===== src/rtl/tile_xy_inj_sched.sv =====
// -----------------------------------------------------------------------------
// tile_xy_inj_sched
//
// Injection scheduler for one tile's X/Y mesh write-request FIFO. NREQ local
// requesters share the single per-cycle injection slot. Each request travels
// either "back" (target X <= TILE_X) or "fwd" (target X > TILE_X). A credit
// counter per direction keeps the downstream ring queues from overflowing.
// A drain sequence waits for all credits to return before tile
// reconfiguration or flush.
//
// Ports:
//   clk, rst      clock; synchronous active-high reset
//   req_valid     per-requester request pending
//   req_addr      per-requester address, packed NREQ x ADDR_W; [1:0] = target X
//   req_size      per-requester size/attributes, packed NREQ x SZ_W
//   req_ready     one-hot grant (combinational); transfer on valid & ready
//   inj_en        registered injection strobe, one cycle after the transfer
//   inj_addr      registered granted address (holds when inj_en = 0)
//   inj_size      registered granted size (holds when inj_en = 0)
//   inj_dir       registered granted direction, 0 = back, 1 = fwd
//   credit_ret    per-direction credit return pulse, [0] = back, [1] = fwd
//   drain_req     level drain request
//   drain_done    one-cycle pulse when the drain completes
//   credit_ovf    sticky: a credit came back while its counter was full
// -----------------------------------------------------------------------------
module tile_xy_inj_sched #(
   parameter int NREQ    = 4,
   parameter int CREDITS = 8,
   parameter int ADDR_W  = 37,
   parameter int SZ_W    = 12,
   parameter int TILE_X  = 0,
   parameter int AGE_MAX = 15
) (
   input  logic                   clk,
   input  logic                   rst,
   input  logic [NREQ-1:0]        req_valid,
   input  logic [NREQ*ADDR_W-1:0] req_addr,
   input  logic [NREQ*SZ_W-1:0]   req_size,
   output logic [NREQ-1:0]        req_ready,
   output logic                   inj_en,
   output logic [ADDR_W-1:0]      inj_addr,
   output logic [SZ_W-1:0]        inj_size,
   output logic                   inj_dir,
   input  logic [1:0]             credit_ret,
   input  logic                   drain_req,
   output logic                   drain_done,
   output logic                   credit_ovf
);

   localparam int PTR_W = (NREQ > 1) ? $clog2(NREQ) : 1;
   localparam int AGE_W = (AGE_MAX > 1) ? $clog2(AGE_MAX + 1) : 1;

   localparam logic [3:0]       CRED_MAX = 4'(CREDITS);
   localparam logic [AGE_W-1:0] AGE_SAT  = AGE_W'(AGE_MAX);
   localparam logic [1:0]       TILE_X2  = 2'(TILE_X);
   localparam logic [PTR_W-1:0] LAST_IDX = PTR_W'(NREQ - 1);

   // ST_HOLD: a drain already completed for the current drain_req level;
   // it behaves like ST_DRAIN but never signals completion again, so a
   // fresh pulse needs drain_req to drop (back to RUN) and rise again.
   typedef enum logic [1:0] {
      ST_RUN,
      ST_DRAIN,
      ST_DONE,
      ST_HOLD
   } state_t;

   state_t             state_q;
   logic [3:0]         credit_q [2];
   logic [3:0]         credit_d [2];
   logic               ovf_hit;
   logic [PTR_W-1:0]   rr_ptr_q;
   logic [AGE_W-1:0]   age_q [NREQ];

   logic [NREQ-1:0]    req_dir;
   logic [NREQ-1:0]    elig;
   logic [NREQ-1:0]    starved;
   logic [NREQ-1:0]    grant_oh;
   logic               grant_any;
   logic [PTR_W-1:0]   grant_idx;
   logic [PTR_W-1:0]   rr_idx;
   logic               grant_dir;
   logic [ADDR_W-1:0]  grant_addr;
   logic [SZ_W-1:0]    grant_size;
   logic [1:0]         take;
   logic               all_home;

   // Per-requester direction, eligibility and starvation.
   // Nothing is eligible while rst is high, so no transfer is ever
   // signalled to a requester in a cycle whose effects reset discards.
   always_comb begin
      for (int unsigned i = 0; i < NREQ; i++) begin
         req_dir[i] = (req_addr[i*ADDR_W +: 2] > TILE_X2);
         elig[i]    = req_valid[i] && (credit_q[req_dir[i]] != '0) &&
                      (state_q == ST_RUN) && !rst;
         starved[i] = elig[i] && (age_q[i] >= AGE_SAT);
      end
   end

   // Selection: lowest-index starved requester wins outright; otherwise
   // the first eligible requester at or after rr_ptr, wrapping.
   always_comb begin
      grant_oh  = '0;
      grant_idx = '0;
      grant_any = 1'b0;
      rr_idx    = '0;
      for (int unsigned i = 0; i < NREQ; i++) begin
         if (!grant_any && starved[i]) begin
            grant_any = 1'b1;
            grant_idx = PTR_W'(i);
         end
      end
      for (int unsigned k = 0; k < NREQ; k++) begin
         rr_idx = PTR_W'((32'(rr_ptr_q) + k) % NREQ);
         if (!grant_any && elig[rr_idx]) begin
            grant_any = 1'b1;
            grant_idx = rr_idx;
         end
      end
      if (grant_any) begin
         grant_oh[grant_idx] = 1'b1;
      end
   end

   assign req_ready = grant_oh;

   // Payload of the granted requester.
   always_comb begin
      grant_dir  = 1'b0;
      grant_addr = '0;
      grant_size = '0;
      for (int unsigned i = 0; i < NREQ; i++) begin
         if (grant_oh[i]) begin
            grant_dir  = req_dir[i];
            grant_addr = req_addr[i*ADDR_W +: ADDR_W];
            grant_size = req_size[i*SZ_W +: SZ_W];
         end
      end
   end

   assign take = {grant_any & grant_dir, grant_any & ~grant_dir};

   // Credit update: a grant and a return on the same direction cancel;
   // a lone return on a full counter is dropped and flagged.
   always_comb begin
      ovf_hit = 1'b0;
      for (int unsigned d = 0; d < 2; d++) begin
         credit_d[d] = credit_q[d];
         if (take[d] && !credit_ret[d]) begin
            credit_d[d] = credit_q[d] - 1'b1;
         end else if (credit_ret[d] && !take[d]) begin
            if (credit_q[d] == CRED_MAX) begin
               ovf_hit = 1'b1;
            end else begin
               credit_d[d] = credit_q[d] + 1'b1;
            end
         end
      end
   end

   assign all_home = (credit_q[0] == CRED_MAX) && (credit_q[1] == CRED_MAX) && !inj_en;

   always_ff @(posedge clk) begin
      if (rst) begin
         state_q     <= ST_RUN;
         credit_q[0] <= CRED_MAX;
         credit_q[1] <= CRED_MAX;
         rr_ptr_q    <= '0;
         for (int unsigned i = 0; i < NREQ; i++) begin
            age_q[i] <= '0;
         end
         inj_en      <= 1'b0;
         inj_addr    <= '0;
         inj_size    <= '0;
         inj_dir     <= 1'b0;
         drain_done  <= 1'b0;
         credit_ovf  <= 1'b0;
      end else begin
         inj_en <= grant_any;
         if (grant_any) begin
            inj_addr <= grant_addr;
            inj_size <= grant_size;
            inj_dir  <= grant_dir;
            rr_ptr_q <= (grant_idx == LAST_IDX) ? '0 : grant_idx + 1'b1;
         end

         credit_q[0] <= credit_d[0];
         credit_q[1] <= credit_d[1];
         if (ovf_hit) begin
            credit_ovf <= 1'b1;
         end

         // Age counts cycles spent waiting with a request up, saturating.
         for (int unsigned i = 0; i < NREQ; i++) begin
            if (!req_valid[i] || grant_oh[i]) begin
               age_q[i] <= '0;
            end else if (age_q[i] != AGE_SAT) begin
               age_q[i] <= age_q[i] + 1'b1;
            end
         end

         drain_done <= 1'b0;
         case (state_q)
            ST_RUN: begin
               if (drain_req) begin
                  state_q <= ST_DRAIN;
               end
            end
            ST_DRAIN: begin
               if (!drain_req) begin
                  state_q <= ST_RUN;
               end else if (all_home) begin
                  state_q    <= ST_DONE;
                  drain_done <= 1'b1;
               end
            end
            ST_DONE: begin
               state_q <= drain_req ? ST_HOLD : ST_RUN;
            end
            ST_HOLD: begin
               if (!drain_req) begin
                  state_q <= ST_RUN;
               end
            end
            default: begin
               state_q <= ST_RUN;
            end
         endcase
      end
   end

endmodule


===== config.mk =====
export PLATFORM = asap7
export DESIGN_NAME = tile_xy_inj_sched
export DESIGN_NICKNAME = d
export VERILOG_FILES = /design/src/rtl/tile_xy_inj_sched.sv
export SDC_FILE = /design/constraint.sdc
export NUM_CORES = 1
export LEC_CHECK = 0
export BUFFER_PORTS_ARGS = -buffer_cell BUFx3_ASAP7_75t_R
export CORE_ASPECT_RATIO = 0.75
export CORE_MARGIN = 2.5
export CORE_UTILIZATION = 50
export CORNER = TC
export DETAILED_ROUTE_END_ITERATION = 8
export PLACE_DENSITY = 0.86
export SLEW_MARGIN = 20
export SYNTH_ARGS = -nofsm -noshare
export SYNTH_HDL_FRONTEND = slang
export SYNTH_SLANG_ARGS = --single-unit

===== constraint.sdc =====
# times in ps, capacitances in fF
create_clock -name clk -period 600 [get_ports clk]
set_input_delay 120 -clock clk [delete_from_list [all_inputs] [get_ports clk]]
set_output_delay 120 -clock clk [all_outputs]
set_load 2 [all_outputs]

==> results.md, run 1 <==
* HPWL after DPL at 2120 um
* Most used cell, CP: OR3x1
* Power Dens Cells at 8150 nW/um2
* Antenna viol nets, final at 0
* Vias at 7324
* TritonCTS Buffers at 9
* Final Setup Violations at 0
* Syn Nets at 812
* Cell Rows at 38
* Fmax at 1740 MHz
* Min cycle time layout at 575 ps
* Die Width at 19.1 um
* Commonest non-fill, non-tap cell in the layout: BUFx3
* Vias in the first global route at 6913
* Filler cells at 777
* CP arrival at 455 ps
* Worst Skew at 4.10 ps
* Clk buf depth at 2
* Pin count of the biggest net entering global routing at 53
* CP Capture Type: output pin
* Nets at 1049
* Reg-to-reg endpoint: inj_addr[24]
* R2R Setup Slk at 70 ps
* TritonRoute pass-1 iters at 4
* Top_reg_cell synth: DFFHQNx1
* Setup TNS at 0 ps
* First-pass GRT wire length at 3860 um
* Mean Syn Cell Area at 0.124 um2
* Reg2Reg Depth at 11
* Critical Path Start Type: flip-flop
* Register area share after synthesis at 0.316
* Share of cells above drive strength 1 at 0.481
* Layout Area Growth over Synthesis at 32.4%
* Worst Hold Path EP: age_q[3][3]
* DRT Wirelength at 2590 um
* Fraction of registers with async set or reset after synthesis at 0
* Min-Delay Path Class: reg2reg
* Slowest CP cell: DFFHQNx2
* Hold WS at 61.2 ps
* Post-synth cell types at 41
* Status: finished clean
* Worst setup path category: reg2out
* Max VDD drop at 2.30 mV
* Max Cap Viol at 0
* Vias per cell at 7.93
* Port Buffers at 261
* Number of synthesized register bits at 81
* Worst-Skew Late Latency at 65 ps
* RSZ-0062 raised after global routing: no
* Fin crit share at 0.958
* Non-Filler Instances at 923
* Antenna cells at 0
* DIE AREA at 298 um2
* R2R Path Start: credit_q[1][2]
* Core area at 144 um2
* Drt drc at 0
* GRT Util Overall at 0.102
* CTS root buf: BUFx4
* Utilization after layout at 0.688
* Die Height at 15.6 um
* CP required at 480 ps
* Hold Fails Final Rpt at 0
* Hold Crit Start: age_q[3][3]
* Critical Path Max Stage Delay at 78 ps
* Placed cells at 906
* Starting DRC count in detailed routing at 239
* Routed len/inst at 2.81 um
* H-tree levels at 3
* Commonest cells after routing, fill and taps aside: BUFx3 (276), INVx1 (85), DFFHQNx1 (80)
* Buffers plus inverters on the worst setup path at 1
* Rel. slew slack at 0.468
* Slew @ Worst Pin at 170 ps
* Hold depth at 1
* CTS Sinks at 81
* Post-Syn Instances at 605
* Max-slew violations at 0
* Critical Path Fanout Max at 17
* P_leak at 89.0 nW
* Synth warnings at 1
* IO Count at 262
* Initial Util at 0.519
* Cell Area, Synth at 74.8 um2
* Clock slew at reported path FFs at 23 ps
* CP top delay family: simple AND/OR/NAND/NOR gates
* GRT Residual Overflow at 0
* CTS tree: built
* Crit-path cells: OR3x1 -> OR5x1 -> OR3x1 -> AO21x1 -> AOI22x1 -> AND2x4 -> AND3x2 -> BUFx3
* Placer congestion estimate at 0.648
[flip-flops by register name (all words and copies together), names as in the netlist]
| name | count |
|---|---|
| state_q | 2 |
| drain_done | 1 |
| credit_q | 8 |
| inj_en | 1 |
| age_q | 16 |
| credit_ovf | 1 |
| inj_dir | 1 |
| inj_size | 12 |
| rr_ptr_q | 2 |
| inj_addr | 37 |
[layer usage]
layer | vias up | wire length (um) | GRT usage
M5 | 0 | 233 | 0.0559
M7 | - | 0 | 0
M6 | 0 | 0 | 0
M3 | 680 | 1010 | 0.170
M4 | 147 | 524 | 0.0836
M1 | 2752 | - | -
M2 | 3745 | 824 | 0.198
[kinds of logic after synthesis]
| kind of cell | Yosys count | share of synthesized area |
|---|---|---|
| buffers and inverters | 136 | 0.103 |
| adder cells (fa/ha/maj) | 2 | 0.00546 |
| AND/OR/NAND/NOR | 170 | 0.218 |
| AO/OA/AOI/OAI | 214 | 0.354 |
| XOR/XNOR | 2 | 0.00429 |
| flip-flops | 81 | 0.316 |
[what timing repair did]
| action | in CTS | in global routing |
|---|---|---|
| pin swaps | 0 | 0 |
| resized for setup | 2 | 3 |
| hold buffers | 0 | 0 |
| setup buffers | 0 | 1 |
| setup endpoints to repair | 2 | 1 |
[per-stage QoR]
stage / setup WS [ps] / area, um2 / total power [mW]
after floorplan: 56.3 / 74.8 / 0.600
after global placement: 47.0 / 97.3 / 0.711
after detailed placement: 33.1 / 97.3 / 0.717
after CTS: 8.10 / 98.9 / 0.807
after global routing: 14.1 / 99.0 / 0.838
final: 25.3 / 99.0 / 0.807
[cells in the mapped netlist, types with 3 or more instances]
cell      number  area, um2
INVx1         85       3.72
BUFx3          4      0.350
BUFx2         44       3.21
AO22x1        44       5.77
AO222x2        6       1.05
OAI21x1        7      0.816
OR4x1          9      0.919
OR5x1          4      0.467
NAND2x1       13       1.14
AOI21x1        5      0.583
OR3x1         60       5.25
AO32x1        43       5.02
DFFHQNx1      81       23.6
NOR3x1         8       1.28
AOI221x1       3      0.612
OA21x2        24       2.45
AO21x1        13       1.14
AOI211x1       6       1.05
OR2x2          5      0.437
AND5x1         3      0.350
AND2x2        17       1.49
AND3x1        22       1.92
AO221x1        9       1.31
NOR2x1        15       1.31
AND4x1         9      0.919
OA211x2       47       5.48
[worst max-delay path by stage]
stage | to | cells past startpoint | start | slack [ps]
6_report | req_ready[0] | 8 | age_q[2][0] | 25
5_1_grt | req_ready[0] | 8 | age_q[2][0] | 14
4_1_cts | req_ready[2] | 8 | credit_q[0][3] | 8
3_5_place_dp | credit_q[1][2] | 14 | req_addr[0] | 33
3_3_place_gp | credit_q[1][2] | 14 | req_addr[0] | 47
2_1_floorplan | credit_q[1][2] | 15 | req_valid[2] | 56
[worst reg2reg max path: stages (launching register included)]
cell	delay, ps
DFFHQNx1	69
AND4x2	58
AO21x2	37
AOI211x1	31
OR4x1	40
OA33x2	48
AND2x4	34
AND3x2	37
BUFx6f	35
AO32x1	71
OR3x1	29
OA211x2	36
[area by class of cell]
| cell class | instances | area (um2) | area share |
|---|---|---|---|
| flip-flops and latches | 81 | 23.6 | 0.239 |
| clock inverters | 2 | 0.146 | 0.00147 |
| multi-input cells | 388 | 43.6 | 0.440 |
| clock buffers | 14 | 1.41 | 0.0143 |
| repair buffers | 277 | 24.3 | 0.245 |
| inverters | 85 | 3.72 | 0.0375 |
| well taps | 76 | 2.22 | 0.0224 |
[where the power goes]
group / internal, mW / switching (mW)
clock: 0.0417 / 0.0527
combinational: 0.229 / 0.222
sequential: 0.237 / 0.0243
Power figures use the tool's default switching activity.
==> run 2, diff against run 1 <==
GPL_ROUTABILITY_DRIVEN = 0   (was default)
REMOVE_ABC_BUFFERS = 1   (was default)
==> run 2 against run 1 <==
Routed wire length up 5.6%. Final cell count up 0.22%. Critical path depth unchanged.
==> results.md, run 2 (synthesized netlist as in run 1, its figures left out) <==
* Die Width at 19.1 um (unchanged)
* Initial Util at 0.519 (unchanged)
* Max VDD drop at 2.56 mV (was 2.30 mV)
* Port Buffers at 261 (unchanged)
* First-pass GRT wire length at 4020 um (was 3860 um)
* Routed len/inst at 2.96 um (was 2.81 um)
* TritonRoute pass-1 iters at 4 (unchanged)
* Worst Hold Path EP: age_q[3][3] (unchanged)
* Antenna viol nets, final at 0 (unchanged)
* Max reg flops at 37 (unchanged)
* Crit-path cells: AND4x2 -> OR3x1 -> AOI211x1 -> OR4x1 -> OA33x2 -> AND2x4 -> AND3x4 -> BUFx3 (was OR3x1 -> OR5x1 -> OR3x1 -> AO21x1 -> AOI22x1 -> AND2x4 -> AND3x2 -> BUFx3)
* Vias per cell at 7.99 (was 7.93)
* Pin count of the biggest net entering global routing at 53 (unchanged)
* RSZ-0062 raised after global routing: no (unchanged)
* Clock slew at reported path FFs at 24 ps (was 23 ps)
* Nets at 1052 (was 1049)
* Slew @ Worst Pin at 155 ps (was 170 ps)
* Slowest CP cell: DFFHQNx1 (was DFFHQNx2)
* R2R Setup Slk at 58 ps (was 70 ps)
* CP Capture Type: output pin (unchanged)
* TritonCTS Buffers at 9 (unchanged)
* Storage cell area at 23.6 um2 (unchanged)
* Cell Rows at 38 (unchanged)
* GRT Util Overall at 0.108 (was 0.102)
* Share of cells above drive strength 1 at 0.481 (about the same)
* R2R Path Start: credit_q[0][0] (was credit_q[1][2])
* CP arrival at 464 ps (was 455 ps)
* Commonest non-fill, non-tap cell in the layout: BUFx3 (unchanged)
* IO Count at 262 (unchanged)
* Power Dens Cells at 8320 nW/um2 (was 8150 nW/um2)
* DRT Wirelength at 2730 um (was 2590 um)
* P_leak at 89.7 nW (was 89.0 nW)
* Die Height at 15.6 um (unchanged)
* Hold depth at 1 (unchanged)
* Min cycle time layout at 584 ps (was 575 ps)
* Final Setup Violations at 0 (unchanged)
* Hold Fails Final Rpt at 0 (unchanged)
* Critical Path Start Type: flip-flop (unchanged)
* Setup WS post-layout at 15.7 ps (was 25.3 ps)
* Max Cap Viol at 0 (unchanged)
* Hold WS at 61.6 ps (was 61.2 ps)
* Vias in the first global route at 6980 (was 6913)
* GRT Residual Overflow at 0 (unchanged)
* Critical Path Fanout Max at 17 (unchanged)
* HPWL after DPL at 2250 um (was 2120 um)
* Largest register by flop count: inj_addr (unchanged)
* Core area at 144 um2 (unchanged)
* Fmax at 1710 MHz (was 1740 MHz)
* Worst Skew at 4.34 ps (was 4.10 ps)
* Clk buf depth at 2 (unchanged)
* CTS root buf: BUFx4 (unchanged)
* Antenna cells at 0 (unchanged)
* Worst setup path category: reg2out (unchanged)
* Filler cells at 694 (was 777)
* Drt drc at 0 (unchanged)
* Final non-filler cell area at 99.5 um2 (was 99.0 um2)
* Vias at 7395 (was 7324)
* H-tree levels at 3 (unchanged)
* CP required at 480 ps (about the same)
* Status: finished clean (unchanged)
* CP top delay family: simple AND/OR/NAND/NOR gates (unchanged)
* CTS tree: built (unchanged)
* Worst-Skew Late Latency at 64 ps (was 65 ps)
* Layout Area Growth over Synthesis at 33.0% (was 32.4%)
* Rel. slew slack at 0.516 (was 0.468)
* Buffers plus inverters on the worst setup path at 1 (unchanged)
* DIE AREA at 298 um2 (unchanged)
* CTS Sinks at 81 (unchanged)
* Post-DP Area at 97.4 um2 (was 97.3 um2)
* Reg-to-reg endpoint: credit_q[1][2] (was inj_addr[24])
* Max-slew violations at 0 (unchanged)
* Hold Crit Start: age_q[3][3] (unchanged)
* Min-Delay Path Class: reg2reg (unchanged)
* Fin crit share at 0.974 (was 0.958)
* Starting DRC count in detailed routing at 193 (was 239)
* Commonest cells after routing, fill and taps aside: BUFx3 (280), INVx1 (85), DFFHQNx1 (80) (was BUFx3 (276), INVx1 (85), DFFHQNx1 (80))
* Reg2Reg Depth at 13 (was 11)
* Footprint of the multi-input gates at 43.7 um2 (was 43.6 um2)
* Regs by FF count: inj_addr x37, age_q x16, inj_size x12 (unchanged)
* Pre-CTS setup slack at 27.7 ps (was 33.1 ps)
* Critical Path Max Stage Delay at 69 ps (was 78 ps)
-- run 2: layout make-up --
class,instances,area share
Multi-Input combinational cell,388,0.439
Clock inverter,1,0.000732
Timing Repair Buffer,280,0.246
Tap cell,76,0.0223
Sequential cell,81,0.237
Inverter,85,0.0374
Clock buffer,14,0.0174
-- run 2: repair_timing --
item                       4_1_cts  5_1_grt
setup endpoints to repair        1        1
resized for setup                2        2
pin swaps                        0        0
hold buffers                     0        0
setup buffers                    0        2
hold endpoints to repair         0        0
-- run 2: where the power goes --
part,switching (mW),internal (mW)
Clock,0.0532,0.0535
Combinational,0.228,0.232
Sequential,0.0246,0.237
-- run 2: routing by layer --
| layer | part of all wire | wire (um) | vias to the layer above | track usage |
|---|---|---|---|---|
| M1 | - | - | 2757 | - |
| M2 | 0.28 | 778 | 3746 | 0.194 |
| M3 | 0.39 | 1070 | 759 | 0.173 |
| M4 | 0.24 | 644 | 133 | 0.110 |
| M5 | 0.089 | 244 | 0 | 0.0626 |
| M6 | 0 | 0 | 0 | 0 |
| M7 | 0 | 0 | - | 0 |
-- run 2: how the worst max path moves through the flow --
stage                               from             end  slack (ps)  cells past startpoint
after floorplan                      rst  credit_q[0][2]        -309                     15
after global placement               rst  credit_q[1][2]          37                     14
after detailed placement             rst  credit_q[1][2]          28                     14
after CTS                    age_q[2][0]    req_ready[0]          11                      8
after global routing      credit_q[0][3]    req_ready[0]           4                      8
final                     credit_q[0][0]    req_ready[0]          16                      8
-- run 2: stage by stage --
stage	TNS (ps)	util	total power, mW	instances
floorplan	-14071	-	0.574	554
global placement	0	0.676	0.718	908
detailed placement	0	0.676	0.723	908
CTS	0	0.689	0.825	923
global route	0	0.691	0.857	925
finish	0	0.691	0.828	925
==> run 3, diff against run 2 <==
PLACE_DENSITY = 0.91   (was 0.86)
==> run 3 against run 2 <==
Critical path depth is the same. Core utilization down 0.10 points. Critical endpoint is now req_ready[2]. Clock skew down 0.57 ps. Critical path type unchanged. Sequential share of layout area about the same. Largest power group unchanged.
==> results.md, run 3 (synthesized netlist as in run 1, its figures left out) <==
* Status: finished clean (unchanged)
* CTS Sinks at 81 (unchanged)
* Utilization after layout at 0.690 (was 0.691)
* Crit-path cells: AND4x2 -> OA21x2 -> NOR3x1 -> OR5x1 -> OA33x2 -> AND2x4 -> AND2x2 -> BUFx3 (was AND4x2 -> OR3x1 -> AOI211x1 -> OR4x1 -> OA33x2 -> AND2x4 -> AND3x4 -> BUFx3)
* Slew @ Worst Pin at 175 ps (was 155 ps)
* Nets at 1053 (was 1052)
* Hold depth at 1 (unchanged)
* Vias per cell at 8.02 (was 7.99)
* Layout Area Growth over Synthesis at 32.8% (was 33.0%)
* Share of cells above drive strength 1 at 0.482 (was 0.481)
* Max Cap Viol at 0 (unchanged)
* Worst Skew at 3.77 ps (was 4.34 ps)
* Rel. slew slack at 0.454 (was 0.516)
* R2R Setup Slk at 59 ps (was 58 ps)
* DRT Wirelength at 2710 um (was 2730 um)
* Power Dens Cells at 8240 nW/um2 (was 8320 nW/um2)
* Pin count of the biggest net entering global routing at 53 (unchanged)
* Hold Fails Final Rpt at 0 (unchanged)
* Fmax at 1710 MHz (about the same)
* Clock slew at reported path FFs at 24 ps (about the same)
* CTS root buf: BUFx4 (unchanged)
* Worst Hold Path EP: age_q[3][3] (unchanged)
* Antenna cells at 0 (unchanged)
* Commonest cells after routing, fill and taps aside: BUFx3 (281), INVx1 (85), DFFHQNx1 (80) (was BUFx3 (280), INVx1 (85), DFFHQNx1 (80))
* CP required at 480 ps (about the same)
* Die Height at 15.6 um (unchanged)
* First-pass GRT wire length at 4000 um (was 4020 um)
* Hold WS at 63.2 ps (was 61.6 ps)
* Worst setup path category: reg2out (unchanged)
* CP top delay family: simple AND/OR/NAND/NOR gates (unchanged)
* Cell Rows at 38 (unchanged)
* Starting DRC count in detailed routing at 233 (was 193)
* Footprint of the multi-input gates at 43.6 um2 (was 43.7 um2)
* Max VDD drop at 2.47 mV (was 2.56 mV)
* Routed len/inst at 2.93 um (was 2.96 um)
* Wl on M2 at 771 um (was 778 um)
* Max reg flops at 37 (unchanged)
* TritonCTS Buffers at 9 (unchanged)
* Largest register by flop count: inj_addr (unchanged)
* Min-Delay Path Class: reg2reg (unchanged)
* Clk buf depth at 2 (unchanged)
* TritonRoute pass-1 iters at 4 (unchanged)
* Vias at 7423 (was 7395)
* CTS tree: built (unchanged)
* Initial Util at 0.519 (unchanged)
* HPWL after DPL at 2250 um (about the same)
* Regs by FF count: inj_addr x37, age_q x16, inj_size x12 (unchanged)
* WL M4 at 674 um (was 644 um)
* GRT Util Overall at 0.107 (was 0.108)
* Max-slew violations at 0 (unchanged)
* CP Capture Type: output pin (unchanged)
* Reg-to-reg endpoint: credit_q[1][2] (unchanged)
* CP arrival at 465 ps (was 464 ps)
* IO Count at 262 (unchanged)
* Fin crit share at 0.975 (was 0.974)
* Drt drc at 0 (unchanged)
* Critical Path Fanout Max at 17 (unchanged)
* Critical Path Start Type: flip-flop (unchanged)
* WL M3 at 1070 um (about the same)
* Reg2Reg Depth at 13 (unchanged)
* Worst-Skew Late Latency at 65 ps (was 64 ps)
* Port Buffers at 261 (unchanged)
* Buffers plus inverters on the worst setup path at 1 (unchanged)
* Filler cells at 689 (was 694)
* Hold Crit Start: age_q[3][3] (unchanged)
* Commonest non-fill, non-tap cell in the layout: BUFx3 (unchanged)
* Min cycle time layout at 585 ps (was 584 ps)
* P_leak at 89.5 nW (was 89.7 nW)
* DIE AREA at 298 um2 (unchanged)
* RSZ-0062 raised after global routing: no (unchanged)
* Slowest CP cell: DFFHQNx1 (unchanged)
* R2R Path Start: credit_q[1][0] (was credit_q[0][0])
* Antenna viol nets, final at 0 (unchanged)
* Critical Path Max Stage Delay at 75 ps (was 69 ps)
* Die Width at 19.1 um (unchanged)
* Final Setup Violations at 0 (unchanged)
* H-tree levels at 3 (unchanged)
* GRT Residual Overflow at 0 (unchanged)
* Vias in the first global route at 6936 (was 6980)
* Core area at 144 um2 (unchanged)
* Storage cell area at 23.6 um2 (unchanged)
-- run 3: per-stage QoR --
stage                     cell area [um2]  setup WS [ps]  TNS, ps  cells  total power, mW
after global placement               97.3           28.0        0    907            0.715
after CTS                            99.0          0.511        0    922            0.816
final                                99.4           15.0        0    926            0.818
after global routing                 99.4          0.382        0    926            0.846
after detailed placement             97.3           12.8        0    907            0.721
after floorplan                      70.9           -309   -14071    554            0.574
-- run 3: timing repair --
item                       CTS  global route
hold buffers                 0             0
setup buffers                0             4
hold endpoints to repair     0             0
resized for setup            1             3
setup endpoints to repair    1             1
pin swaps                    0             1
-- run 3: area by class of cell --
cell class | count | share of cell area
multi-input combinational | 388 | 0.438
clock buffer | 14 | 0.0160
tap | 76 | 0.0223
inverter | 85 | 0.0374
clock inverter | 1 | 0.000734
timing repair buffer | 281 | 0.247
sequential | 81 | 0.238
-- run 3: where the power goes --
| group | internal [mW] | switching, mW |
|---|---|---|
| Clock | 0.0467 | 0.0533 |
| Combinational | 0.230 | 0.226 |
| Sequential | 0.237 | 0.0252 |
| Total | 0.514 | 0.305 |
-- run 3: worst max-delay path by stage --
stage | startpoint | endpoint | slack [ps] | depth (start not counted)
after detailed placement | rst | credit_q[1][2] | 13 | 14
after global placement | rst | credit_q[1][2] | 28 | 14
after global routing | credit_q[1][0] | req_ready[2] | 0.4 | 8
after floorplan | rst | credit_q[0][2] | -309 | 15
final | credit_q[1][0] | req_ready[2] | 15 | 8
after CTS | credit_q[1][0] | req_ready[2] | 0.5 | 9
-- run 3: layer usage --
metal	vias to the layer above	GRT usage	part of all wire
M1	2759	-	-
M2	3724	0.191	0.28
M3	811	0.175	0.39
M4	127	0.119	0.25
M5	2	0.0499	0.073
M6	0	0	0.00037
M7	-	0	0
